===== src/rtl/muldiv_sequencer.sv =====
// Iterative multiply/divide engine owning the architectural HI/LO registers.
// One product/quotient bit per cycle, fixed latency, sign fix-up in a final state.
module muldiv_sequencer #(
    parameter int WIDTH = 32
) (
    input  logic               clk,
    input  logic               reset,
    input  logic               start,
    input  logic [1:0]         op,
    input  logic [WIDTH-1:0]   srca,
    input  logic [WIDTH-1:0]   srcb,
    input  logic               abort,
    input  logic               wrhi,
    input  logic               wrlo,
    input  logic               rdhilo,
    output logic               busy,
    output logic               done,
    output logic               stall,
    output logic [WIDTH-1:0]   hi,
    output logic [WIDTH-1:0]   lo,
    output logic [1:0]         o_dbg_state
);

    localparam int CW = (WIDTH > 1) ? $clog2(WIDTH) : 1;
    localparam logic [CW-1:0] LAST = CW'(WIDTH - 1);

    typedef enum logic [1:0] {
        S_IDLE  = 2'd0,
        S_MUL   = 2'd1,
        S_DIV   = 2'd2,
        S_FIXUP = 2'd3
    } state_t;

    state_t               r_state;
    state_t               w_next;
    logic                 w_load;
    logic                 w_write;

    logic [CW-1:0]        r_count;
    logic [2*WIDTH-1:0]   r_acc;
    logic [WIDTH-1:0]     r_opnd;
    logic [WIDTH-1:0]     r_raw_a;
    logic                 r_is_div;
    logic                 r_neg_q;
    logic                 r_neg_r;
    logic                 r_divz;
    logic [WIDTH-1:0]     r_hi;
    logic [WIDTH-1:0]     r_lo;
    logic                 r_done;

    logic                 w_a_neg;
    logic                 w_b_neg;
    logic [WIDTH-1:0]     w_abs_a;
    logic [WIDTH-1:0]     w_abs_b;
    logic [WIDTH:0]       w_mul_sum;
    logic [2*WIDTH-1:0]   w_mul_acc;
    logic [WIDTH:0]       w_rem_sh;
    logic [WIDTH+1:0]     w_diff;
    logic                 w_div_neg;
    logic [2*WIDTH-1:0]   w_div_acc;
    logic [2*WIDTH-1:0]   w_prod;
    logic [WIDTH-1:0]     w_quot;
    logic [WIDTH-1:0]     w_rem;
    logic [WIDTH-1:0]     w_res_hi;
    logic [WIDTH-1:0]     w_res_lo;

    // Only the signed ops (op[0]=1) take magnitudes; unsigned operands pass through.
    assign w_a_neg = op[0] & srca[WIDTH-1];
    assign w_b_neg = op[0] & srcb[WIDTH-1];
    assign w_abs_a = w_a_neg ? -srca : srca;
    assign w_abs_b = w_b_neg ? -srcb : srcb;

    // Multiply: acc = {partial, multiplier}; add on LSB, then shift right.
    assign w_mul_sum = {1'b0, r_acc[2*WIDTH-1:WIDTH]} + (r_acc[0] ? {1'b0, r_opnd} : '0);
    assign w_mul_acc = {w_mul_sum, r_acc[WIDTH-1:1]};

    // Restoring divide: acc = {remainder, dividend/quotient}; shift left, trial subtract.
    assign w_rem_sh  = {r_acc[2*WIDTH-1:WIDTH], r_acc[WIDTH-1]};
    assign w_diff    = {1'b0, w_rem_sh} - {2'b00, r_opnd};
    assign w_div_neg = w_diff[WIDTH+1];
    assign w_div_acc = {(w_div_neg ? w_rem_sh[WIDTH-1:0] : w_diff[WIDTH-1:0]),
                        r_acc[WIDTH-2:0], ~w_div_neg};

    assign w_prod = r_neg_q ? -r_acc : r_acc;
    assign w_quot = r_neg_q ? -r_acc[WIDTH-1:0] : r_acc[WIDTH-1:0];
    assign w_rem  = r_neg_r ? -r_acc[2*WIDTH-1:WIDTH] : r_acc[2*WIDTH-1:WIDTH];

    always_comb begin
        w_res_hi = w_prod[2*WIDTH-1:WIDTH];
        w_res_lo = w_prod[WIDTH-1:0];
        if (r_is_div) begin
            if (r_divz) begin
                w_res_hi = r_raw_a;
                w_res_lo = '1;
            end else begin
                w_res_hi = w_rem;
                w_res_lo = w_quot;
            end
        end
    end

    always_comb begin
        w_next  = r_state;
        w_load  = 1'b0;
        w_write = 1'b0;
        case (r_state)
            S_IDLE: begin
                if (start && !abort) begin
                    w_load = 1'b1;
                    w_next = op[1] ? S_DIV : S_MUL;
                end
            end
            S_MUL, S_DIV: begin
                if (abort) begin
                    w_next = S_IDLE;
                end else if (r_count == LAST) begin
                    w_next = S_FIXUP;
                end
            end
            S_FIXUP: begin
                w_next  = S_IDLE;
                w_write = !abort;
            end
            default: w_next = S_IDLE;
        endcase
    end

    always_ff @(posedge clk or negedge reset) begin
        if (!reset) begin
            r_state <= S_IDLE;
        end else begin
            r_state <= w_next;
        end
    end

    always_ff @(posedge clk or negedge reset) begin
        if (!reset) begin
            r_count  <= '0;
            r_acc    <= '0;
            r_opnd   <= '0;
            r_raw_a  <= '0;
            r_is_div <= 1'b0;
            r_neg_q  <= 1'b0;
            r_neg_r  <= 1'b0;
            r_divz   <= 1'b0;
            r_hi     <= '0;
            r_lo     <= '0;
            r_done   <= 1'b0;
        end else begin
            r_done <= w_write;
            if (w_load) begin
                r_count  <= '0;
                r_is_div <= op[1];
                r_neg_q  <= w_a_neg ^ w_b_neg;
                r_neg_r  <= w_a_neg;
                r_divz   <= (srcb == '0);
                r_raw_a  <= srca;
                r_opnd   <= op[1] ? w_abs_b : w_abs_a;
                r_acc    <= {{WIDTH{1'b0}}, (op[1] ? w_abs_a : w_abs_b)};
            end else if (r_state == S_MUL || r_state == S_DIV) begin
                r_count <= r_count + 1'b1;
                r_acc   <= (r_state == S_MUL) ? w_mul_acc : w_div_acc;
            end
            // Result write and mthi/mtlo are mutually exclusive: writes only land in IDLE.
            if (w_write) begin
                r_hi <= w_res_hi;
                r_lo <= w_res_lo;
            end else if (r_state == S_IDLE) begin
                if (wrhi) r_hi <= srca;
                if (wrlo) r_lo <= srca;
            end
        end
    end

    assign busy        = (r_state != S_IDLE);
    assign stall       = busy & (rdhilo | start | wrhi | wrlo);
    assign done        = r_done;
    assign hi          = r_hi;
    assign lo          = r_lo;
    assign o_dbg_state = r_state;

endmodule


===== config.mk =====
export PLATFORM = ihp-sg13g2
export DESIGN_NAME = muldiv_sequencer
export DESIGN_NICKNAME = d
export VERILOG_FILES = /design/src/rtl/muldiv_sequencer.sv
export SDC_FILE = /design/constraint.sdc
export NUM_CORES = 1
export LEC_CHECK = 0
export BUFFER_PORTS_ARGS = -buffer_cell sg13g2_buf_1
export CORE_MARGIN = 35
export CORE_UTILIZATION = 57
export DETAILED_ROUTE_END_ITERATION = 16
export GPL_TIMING_DRIVEN = 0
export PLACE_DENSITY_LB_ADDON = 0.12
export SLEW_MARGIN = 20
export SYNTH_ARGS = -nofsm -noshare
export SYNTH_HDL_FRONTEND = slang
export SYNTH_SLANG_ARGS = --single-unit

===== constraint.sdc =====
create_clock -name clk -period 2.8 [get_ports clk]
set_input_delay 0.7 -clock clk [delete_from_list [all_inputs] [get_ports clk]]
set_output_delay 0.7 -clock clk [all_outputs]
set_load 0.02 [all_outputs]

==> flow_summary.toml, run 1 <==
[run_status]
status = "complete, but fails checks"
violations = "setup timing"

[placement]
place_congestion = 0.592
pre_cts_ws_ns = -1.79
dp_cells = 2999
dp_hpwl_mm = 97.3
io_buffers = 118

[power]
max-vdd-ir-drop_mv = 10.7
switching_power_uw = 5900
power_frac_clock = 0.167
seq_power_share = 0.337
comb_power_share = 0.496
leakage_uw = 1.40
power_density_nw_per_um2 = 394
cellInternalPower_uw = 9280
p_sw_frac = 0.389

[worst_hold_path]
hp-class = "reg2reg"

[route]
drcViolationCount = 0
dr.pass1.iters = 5
via_per_inst = 7.37
drt-total-wl_mm = 117
drt_iter0_drc = 2450
ant_nets = 0
wl_per_cell_um = 38.3
vias = 22600

[synth]
seq_area_frac_synth = 0.298
synth_nets = 2723
ys.warnings.count = 1
ys_ff_latch = 204
syn_inst = 2650
ys_types = 34
synthFlopType = "dfrbpq_1"
syn_avg_cell_area_um2 = 12.7
syn_area_um2 = 33500

[final_layout]
instances_no_fill = 3067
nets = 3139
drive_above_1_share = 0.0655
fill_cells = 3064
post-route-util = 0.668
synthToLayoutAreaGrowth_pct = 14.9
antennaDiodeCount = 0

[sta]
setup_viol_count_final = 1
worst_pin_slew_ns = 0.363
post-route-period-util = 1.00
clock.fmax_ghz = 0.357
fin_skew_ns = 0.0224
grt_setup_unrepaired = "yes"
finalMaxSlewViolations = 0
whs_ns = 0.291
period_minus_slack_ns = 2.80
maxSlewHeadroom = 0.855
final-hold-violation-count = 0
final.setup.tns_ns = -0.000711
fanout_violations = 0
timing.final.ws_setup_ns = -0.000711

[run]
drv_cap = 0

[global_route]
grt_pass1_wl_mm = 166
grt_pass1_vias = 20900
antenna_found_initial = 0
grt_max_degree = 9
overflow = 0
grt.total_usage = 0.150

[floorplan]
nWellTaps = 0
start_util = 0.581
io_pins = 142
dieArea_um2 = 97700
die_w_um = 313
rows = 63
die_height_um = 313
core_um2 = 57700

[clock_tree]
cts_sinks = 204
cts_made_buffers = 31
insertion_delay_ns = 0.33
root_buffer = "buf_8"
clockBufferDepth = 3
cts_tree = "built"
cts_hold_buf = 0
cts_max_level = 2
clkTransAtPathRegs_ns = 0.03

[worst_setup_path]
crit_arrival_ns = 2.99
worstSetupPathType = "in2reg"
cp.required_ns = 2.99
critPathLaunchType = "input port"
critPathCaptureType = "flip-flop"
path_max_fanout = 4
==> metal layers <==
layer | GRT usage | vias to the layer above | wire (um)
Metal1 | - | 10000 | -
Metal2 | 0.339 | 10600 | 48000
Metal3 | 0.231 | 1867 | 50300
Metal4 | 0.0403 | 111 | 17900
Metal5 | 0.00345 | - | 1160
==> synthesized netlist by cell type (12+ instances only) <==
cell type	number	area, um2
or4_1	12	174
buf_2	24	218
xnor2_1	144	2090
o21ai_1	330	2990
buf_1	302	2190
a21o_1	48	610
and3_1	18	229
nand2_1	267	1940
or3_1	15	191
or2_1	39	354
nor3_1	53	481
nand3_1	62	562
inv_1	99	539
nor2b_1	42	381
xor2_1	64	929
nand3b_1	13	165
nand4_1	29	316
nor4_1	34	370
and2_1	58	526
dfrbpq_1	204	9990
nor2_1	242	1760
a22oi_1	95	1030
nand2b_1	57	517
mux2_1	87	1580
a21oi_1	231	2100
a221oi_1	57	827
==> cell type report <==
class	instances	area (um2)	area share
inverters	99	548	0.0142
clock inverters	1	10.9	0.000282
flip-flops and latches	204	9990	0.259
clock buffers	33	1390	0.0360
plain buffers	328	2660	0.0690
multi-input cells	2015	20700	0.537
repair buffers	387	3230	0.0839
==> critical path, stage by stage <==
cell	delay, ns
buf_16	0.06
or4_1	0.23
buf_8	0.09
nor4_2	0.16
nand4_1	0.15
buf_4	0.12
nor4_2	0.21
nand3b_1	0.15
buf_4	0.12
nor4_2	0.21
nand3_1	0.11
buf_2	0.11
nor3_2	0.11
nor2_2	0.07
xor2_1	0.09
buf_2	0.12
a21oi_2	0.10
o21ai_1	0.10
==> flip-flops by register name (all words and copies together), names as in the netlist <==
register and flops:
r_neg_q 1, r_neg_r 1, r_opnd 32, r_divz 1, r_count 5, hi 32
done 1, r_raw_a 32, o_dbg_state 2, r_acc 64, lo 32, r_is_div 1
==> cells by family (layout without fill, tap and decap cells) <==
group	after synthesis	in the layout	share of synthesized area
AND/OR/NAND/NOR	955	955	0.244
buffers and inverters	431	848	0.0908
flip-flops	204	204	0.298
AO/OA/AOI/OAI	761	761	0.225
XOR/XNOR	208	208	0.0900
multiplexers	91	91	0.0516
==> metrics by stage <==
stage                     total power (uW)  cell area (um2)
final                                15200            38600
after global routing                 15800            38600
after CTS                            14600            37900
after detailed placement             11900            36100
after global placement               11400            34400
after floorplan                       9550            33500
==> cells in the final DEF, fill, tap and decap left out, drive strengths merged <==
cell	Yosys	layout
buf	332	748
o21ai	330	330
nand2	268	268
nor2	242	242
a21oi	231	231
dfrbpq	204	204
xnor2	144	144
inv	99	100
a22oi	95	95
mux2	87	87
xor2	64	64
nand3	62	62
and2	58	58
nand2b	58	58
a221oi	57	57
nor3	56	56
a21o	48	48
nor2b	42	42
or2	39	39
nor4	38	38
nand4	29	29
and3	18	18
or3	15	15
nand3b	13	13
or4	12	12
and4	5	5
mux4	4	4
==> path summary, 6_finish.rpt <==
kind / startpoint / to / slack [ns] / cells past startpoint
worst max-delay path: srcb[1] / r_opnd[30] / -0.0007 / 18
worst min-delay path: r_raw_a[28] / r_raw_a[28] / 0.29 / 2
worst max register to register: r_acc[2] / hi[19] / 0.05 / 16
worst min register to register: r_raw_a[28] / r_raw_a[28] / 0.29 / 2
max in group asynchronous: reset / r_opnd[19] / 0.93 / 6
min in group asynchronous: reset / r_acc[55] / 1.04 / 3
==> repair_timing <==
action                                  CTS  global route
pin swaps                                21            50
gates resized for setup                  75           105
endpoints found under the setup margin   58            55
setup buffers                            14            25
gates cloned                              0             0
==> power by group through the flow <==
stage	logic, uW	registers [uW]	clock network (uW)
3_3_place_gp	6260	5180	0
4_1_cts	7030	5100	2500
3_5_place_dp	6790	5130	0
2_1_floorplan	4400	5150	0
5_1_grt	8020	5150	2610
6_report	7540	5110	2540
(Power assumes the default switching activity.)
==> inputs of run 2 (changes only) <==
--- a/config.mk
+++ b/config.mk
@@ -5,9 +5,10 @@
 export SDC_FILE = /design/constraint.sdc
 export NUM_CORES = 1
 export LEC_CHECK = 0
+export ABC_AREA = 1
 export BUFFER_PORTS_ARGS = -buffer_cell sg13g2_buf_1
 export CORE_MARGIN = 35
-export CORE_UTILIZATION = 57
+export CORE_UTILIZATION = 60
 export DETAILED_ROUTE_END_ITERATION = 16
 export GPL_TIMING_DRIVEN = 0
 export PLACE_DENSITY_LB_ADDON = 0.12
==> constraint.sdc (replaced) <==
create_clock -name clk -period 3.4 [get_ports clk]
set_input_delay 0.85 -clock clk [delete_from_list [all_inputs] [get_ports clk]]
set_output_delay 0.85 -clock clk [all_outputs]
set_load 0.02 [all_outputs]
==> run 2 against run 1 <==
Against the previous run: the flow still finishes with violations (setup timing); worst setup slack lost 0.76 ns; sequential power up 5.1%; combinational power up 53%; register-to-register slack worse by 0.82 ns; hold slack gained 0.013 ns; clock skew down 0.0032 ns; final cell count is 7.4% higher; largest power group unchanged; utilization increased by 11 points; critical path depth increased by 27; clock power fell by 18%; global-route usage up 1.9 points.
==> flow_summary.toml, run 2 <==
[worst_setup_path]
cp_slowest_cell = "nand3_1"
path_max_fanout = 4
worstReg2RegEnd = "hi[31]"
slowest_delay_ns = 0.24
r2r_slack_ns = -0.77
critPathCaptureType = "flip-flop"
worstSetupPathType = "reg2reg"
crit_end = "hi[31]"
r2r-start = "r_acc[0]"
path_depth = 45
crit_family = "simple AND/OR/NAND/NOR gates"
cp.required_ns = 3.59
critPathLaunchType = "flip-flop"
cp-startpoint = "r_acc[0]"
crit_path_frequent_cell = "nor2_2"
rr_worst_depth = 45
crit_arrival_ns = 4.36
critPathBufInv = 10

[sta]
whs_ns = 0.304
post-route-period-util = 1.23
fin_skew_ns = 0.0191
final-hold-violation-count = 0
finalMaxSlewViolations = 0
worst_pin_slew_ns = 0.425
setup_viol_count_final = 81
final.setup.tns_ns = -36.94
fanout_violations = 0
timing.final.ws_setup_ns = -0.766
period_minus_slack_ns = 4.17
grt_setup_unrepaired = "yes"
clock.fmax_ghz = 0.240
maxSlewHeadroom = 0.831

[synth]
synth_top_area_share = 0.333
synth_commonest_cells = "nand2_1 (422), a21oi_1 (289), o21ai_1 (288)"
ys_ff_latch = 204
synth_area_leaders = "dfrbpq_1 (33%), nand2_1 (10%), a21oi_1 (8.7%), o21ai_1 (8.7%), nor2_1 (5.9%)"
synth_top_cell_by_area = "dfrbpq_1"
synth_nets = 2654
syn_area_um2 = 30000
synthFlopType = "dfrbpq_1"
seq_area_frac_synth = 0.333
yosysMostFrequentCell = "nand2_1"
syn_inst = 2581
ys.warnings.count = 1
syn_avg_cell_area_um2 = 11.6
ys_types = 32

[clock_tree]
cts_sinks = 204
cts_tree = "built"
cts_made_buffers = 31
insertion_delay_ns = 0.32
clkTransAtPathRegs_ns = 0.03
root_buffer = "buf_8"
cts_hold_buf = 0
clockBufferDepth = 3
cts_max_level = 2

[route]
drt_iter0_drc = 2739
metal4WireLength_mm = 23.5
vias = 23700
metal2_length_mm = 43.0
dr.pass1.iters = 5
wl_per_cell_um = 36.0
wl_metal3_mm = 48.8
drcViolationCount = 0
drt-total-wl_mm = 118
via_per_inst = 7.19
ant_nets = 0

[placement]
place_congestion = 0.591
dp_cells = 2881
dp_hpwl_mm = 85.7
io_buffers = 119

[final_layout]
largest_register_ffs = 64
synthToLayoutAreaGrowth_pct = 26.6
post-route-util = 0.775
fill_cells = 2142
register_area_um2 = 10000
nets = 3365
antennaDiodeCount = 0
drive_above_1_share = 0.0957
layout_commonest_cell = "buf_1"
instances_no_fill = 3293
final_cell_mix = "buf_1 (837), nand2_1 (361), o21ai_1 (288), a21oi_1 (250), inv_1 (235)"
multi_input_area_um2 = 17500
largest_register = "r_acc"

[floorplan]
core_um2 = 49000
rows = 58
dieArea_um2 = 86300
start_util = 0.613
die_height_um = 294
nWellTaps = 0
io_pins = 142
die_w_um = 294

[power]
max-vdd-ir-drop_mv = 19.5
power_density_nw_per_um2 = 499
finalPower_uw = 19000
leakage_uw = 0.953

[global_route]
grt_pass1_wl_mm = 163
grt_max_degree = 9
antenna_found_initial = 0
overflow = 0
grt_pass1_vias = 20800
grt.total_usage = 0.169

[run]
drv_cap = 0

[worst_hold_path]
hp-class = "reg2reg"
min-delay-start = "lo[4]"

[run_status]
violations = "setup timing"
status = "complete, but fails checks"
==> run 2: cell count changes after synthesis, sizes merged, moves of 36 or more <==
cell / delta
a21oi: +61
nand2: +163
nand3: +88
a21o: -36
inv: +176
o21ai: -42
buf: -114
a221oi: -55
xor2: -48
xnor2: -57
mux2: -87
==> run 2: per-layer routing <==
| layer | vias to the layer above | part of all wire | track usage |
|---|---|---|---|
| Metal2 | 10400 | 0.36 | 0.370 |
| Metal1 | 10100 | - | - |
| Metal4 | 349 | 0.20 | 0.0547 |
| Metal5 | - | 0.026 | 0.00638 |
| Metal3 | 2820 | 0.41 | 0.260 |
==> run 2: tightest hold or removal path, cell delays in order, from the launching register on <==
cell	delay, ns
dfrbpq_1	0.17
nor2_1	0.06
a21oi_1	0.03
==> run 2: worst min path at each step <==
stage,end,slack [ns],cells past startpoint
floorplan,r_count[4],0.26,1
global placement,r_count[4],0.28,1
detailed placement,lo[6],0.29,2
CTS,lo[27],0.30,2
global route,lo[30],0.32,2
finish,lo[4],0.30,2
==> run 2: final cells by class <==
cell class | count | area share
plain buffers | 207 | 0.0461
clock buffers | 33 | 0.0365
clock inverters | 1 | 0.000286
inverters | 275 | 0.0441
multi-input cells | 1884 | 0.461
flip-flops and latches | 204 | 0.263
repair buffers | 689 | 0.149
==> run 2: kinds of logic (layout without fill, tap and decap cells) <==
kind of cell,Yosys count,count (layout),share of synthesized area
AND/OR/NAND/NOR,1068,1068,0.288
AO/OA/AOI/OAI,713,713,0.225
buffers and inverters,493,1205,0.105
flip-flops,204,204,0.333
XOR/XNOR,103,103,0.0498
==> run 2: per-stage QoR <==
stage	setup slack (ns)	cell area [um2]
2_1_floorplan	-0.0931	30200
3_3_place_gp	-2.60	31000
3_5_place_dp	-1.00	32300
4_1_cts	-0.856	36400
5_1_grt	-0.988	38000
6_report	-0.766	38000
==> run 2: repair_timing <==
action                                  in CTS  in global routing
setup buffers                              323                196
pin swaps                                   25                122
gates resized for setup                     93                202
endpoints found under the setup margin      82                 90
==> run 2: report_power, final <==
part | switching (uW) | total (uW) | internal (uW)
sequential | 475 | 5370 | 4900
combinational | 7300 | 11500 | 4200
clock | 790 | 2090 | 1300
total | 8570 | 19000 | 10400
==> inputs of run 3 (changes only) <==
--- a/config.mk
+++ b/config.mk
@@ -5,10 +5,11 @@
 export SDC_FILE = /design/constraint.sdc
 export NUM_CORES = 1
 export LEC_CHECK = 0
-export ABC_AREA = 1
+export ABC_AREA = 0
 export BUFFER_PORTS_ARGS = -buffer_cell sg13g2_buf_1
 export CORE_MARGIN = 35
-export CORE_UTILIZATION = 60
+export CORE_UTILIZATION = 57
+export CTS_CLUSTER_SIZE = 7
 export DETAILED_ROUTE_END_ITERATION = 16
 export GPL_TIMING_DRIVEN = 0
 export PLACE_DENSITY_LB_ADDON = 0.12
==> constraint.sdc (replaced) <==
create_clock -name clk -period 3.65 [get_ports clk]
set_input_delay 0.9125 -clock clk [delete_from_list [all_inputs] [get_ports clk]]
set_output_delay 0.9125 -clock clk [all_outputs]
set_load 0.02 [all_outputs]
==> run 3 against run 2 <==
Against the previous run: the flow now finishes without violations; via count fell by 5.2%; combinational power fell by 53%; critical path depth fell by 25; final cell count fell by 7.6%; global-route usage fell by 1.8 points; hold slack got worse by 0.013 ns; sequential share of layout area rose by 0.10 points; design area fell by 0.51%; clock skew fell by 0.0048 ns; wire length fell by 1.0%; critical path type unchanged; highest routed layer unchanged.
==> flow_summary.toml, run 3 (same netlist as run 1, synthesis figures left out) <==
[power]
p_sw_frac = 0.388
comb_power_share = 0.468
max-vdd-ir-drop_mv = 8.09
cellInternalPower_uw = 7130
power_frac_clock = 0.196
power_density_nw_per_um2 = 308
leakage_uw = 1.42
switching_power_uw = 4520
seq_power_share = 0.337

[worst_setup_path]
worstReg2RegEnd = "r_acc[33]"
path_cells = "buf_2, buf_4, buf_2, buf_4, buf_2, buf_1, buf_4, buf_1, buf_2, buf_2, buf_2, buf_2, buf_4, buf_2, buf_2, buf_2, buf_4, nand3_1, xnor2_1, mux4_1"
slowest_delay_ns = 0.20
cp.required_ns = 3.82
cp-startpoint = "r_acc[0]"
crit_path_frequent_cell = "buf_2"
r2r-start = "r_acc[0]"
r2r_slack_ns = 0.17
path_max_fanout = 8
crit_arrival_ns = 3.65
critPathCaptureType = "flip-flop"
crit_end = "r_acc[33]"
worstSetupPathType = "reg2reg"
cp_slowest_cell = "mux4_1"
critPathLaunchType = "flip-flop"
rr_worst_depth = 20

[final_layout]
layout_commonest_cell = "buf_1"
fill_cells = 3132
final_cell_mix = "buf_1 (640), o21ai_1 (330), nand2_1 (267), nor2_1 (242), a21oi_1 (231)"
final_cell_area_um2 = 37800
instances_no_fill = 3042
antennaDiodeCount = 0
largest_register = "r_acc"
synthToLayoutAreaGrowth_pct = 12.8
nets = 3113
drive_above_1_share = 0.0302
largest_register_ffs = 64
post-route-util = 0.655

[sta]
final-hold-violation-count = 0
fin_skew_ns = 0.0144
maxSlewHeadroom = 0.835
grt_setup_unrepaired = "no"
worst_pin_slew_ns = 0.415
fanout_violations = 0
timing.final.ws_setup_ns = 0.170
finalMaxSlewViolations = 0
clock.fmax_ghz = 0.287
post-route-period-util = 0.953
setup_viol_count_final = 0
period_minus_slack_ns = 3.48

[route]
via_per_inst = 7.38
drt_iter0_drc = 2502
vias = 22500
dr.pass1.iters = 5
drt-total-wl_mm = 117
wl_per_cell_um = 38.5
ant_nets = 0
drcViolationCount = 0

[floorplan]
die_height_um = 313
nWellTaps = 0
dieArea_um2 = 97700
die_w_um = 313
start_util = 0.581
io_pins = 142
core_um2 = 57700
rows = 63

[clock_tree]
cts_hold_buf = 0
cts_max_level = 3
root_buffer = "buf_8"
cts_tree = "built"
insertion_delay_ns = 0.31
clkTransAtPathRegs_ns = 0.02
cts_made_buffers = 39
cts_sinks = 204
clockBufferDepth = 3

[global_route]
overflow = 0
grt.total_usage = 0.151
antenna_found_initial = 0
grt_pass1_wl_mm = 167
grt_pass1_vias = 20900
grt_max_degree = 9

[run]
drv_cap = 0

[placement]
dp_cells = 2999
place_congestion = 0.592
pre_cts_ws_ns = -0.942
postPlaceCellArea_um2 = 36100
io_buffers = 118
dp_hpwl_mm = 97.3

[worst_hold_path]
hp-class = "reg2reg"

[run_status]
status = "finished, final reports clean"
## run 3: changes by cell type in the layout (fill, tap and decap cells not counted), moves of 35 or more
cell      previous run  this run
xor2_1              16        64
or2_1                4        39
a21o_1              12        48
nand2_2             70         1
xnor2_1             87       144
buf_1              837       640
nand2_1            361       267
a221oi_1             2        57
a21oi_2             42         0
nor2_2              49         0
o21ai_1            288       330
mux2_1               0        87
inv_1              235       100
nand3_1            150        62
## run 3: stage by stage
step	setup TNS [ns]	power, uW	hold slack, ns
floorplan	0	7330	0.258
global placement	-495.60	8780	0.272
detailed placement	-12.49	9140	0.277
CTS	0	11400	0.285
global route	0	12100	0.296
finish	0	11600	0.291
## run 3: worst max-delay path, delay by kind of cell, from the launching register on
family | cells | cell delay [ns]
multiplexers | 1 | 0.20
AND/OR/NAND/NOR | 1 | 0.11
XOR/XNOR | 1 | 0.12
flip-flops | 1 | 0.17
buffers and inverters | 17 | 2.76
## run 3: worst min-delay path by stage
stage,start,to,slack (ns),cells after the start
2_1_floorplan,r_count[1],r_count[1],0.26,1
3_3_place_gp,r_count[1],r_count[1],0.27,1
3_5_place_dp,r_count[1],r_count[1],0.28,1
4_1_cts,r_raw_a[28],r_raw_a[28],0.29,2
5_1_grt,r_raw_a[28],r_raw_a[28],0.30,2
6_report,r_raw_a[28],r_raw_a[28],0.29,2
## run 3: area by class of cell
class / instances / area [um2] / area share
clock buffer: 42 / 1710 / 0.0452
inverter: 99 / 539 / 0.0142
clock inverter: 1 / 5.44 / 0.000144
timing repair buffer: 349 / 2570 / 0.0678
sequential: 204 / 9990 / 0.264
multi-input combinational: 2015 / 20500 / 0.542
buffer: 332 / 2510 / 0.0663
## run 3: power groups by stage
stage          Combinational, uW  Sequential, uW  Clock (uW)
2_1_floorplan               3380            3950           0
3_3_place_gp                4800            3970           0
3_5_place_dp                5210            3930           0
4_1_cts                     5270            3910        2250
5_1_grt                     5810            3950        2340
6_report                    5450            3920        2280
## run 3: metal layers
layer	wire, um	vias to the layer above	GRT usage
Metal5	1120	-	0.00376
Metal3	50300	1961	0.233
Metal1	-	10000	-
Metal4	18200	75	0.0409
Metal2	47500	10400	0.340
## run 3: timing repair
action,CTS,global route
gates cloned,0,0
hold endpoints to repair,0,0
setup endpoints to repair,27,14
setup buffers,0,0
resized for setup,10,4
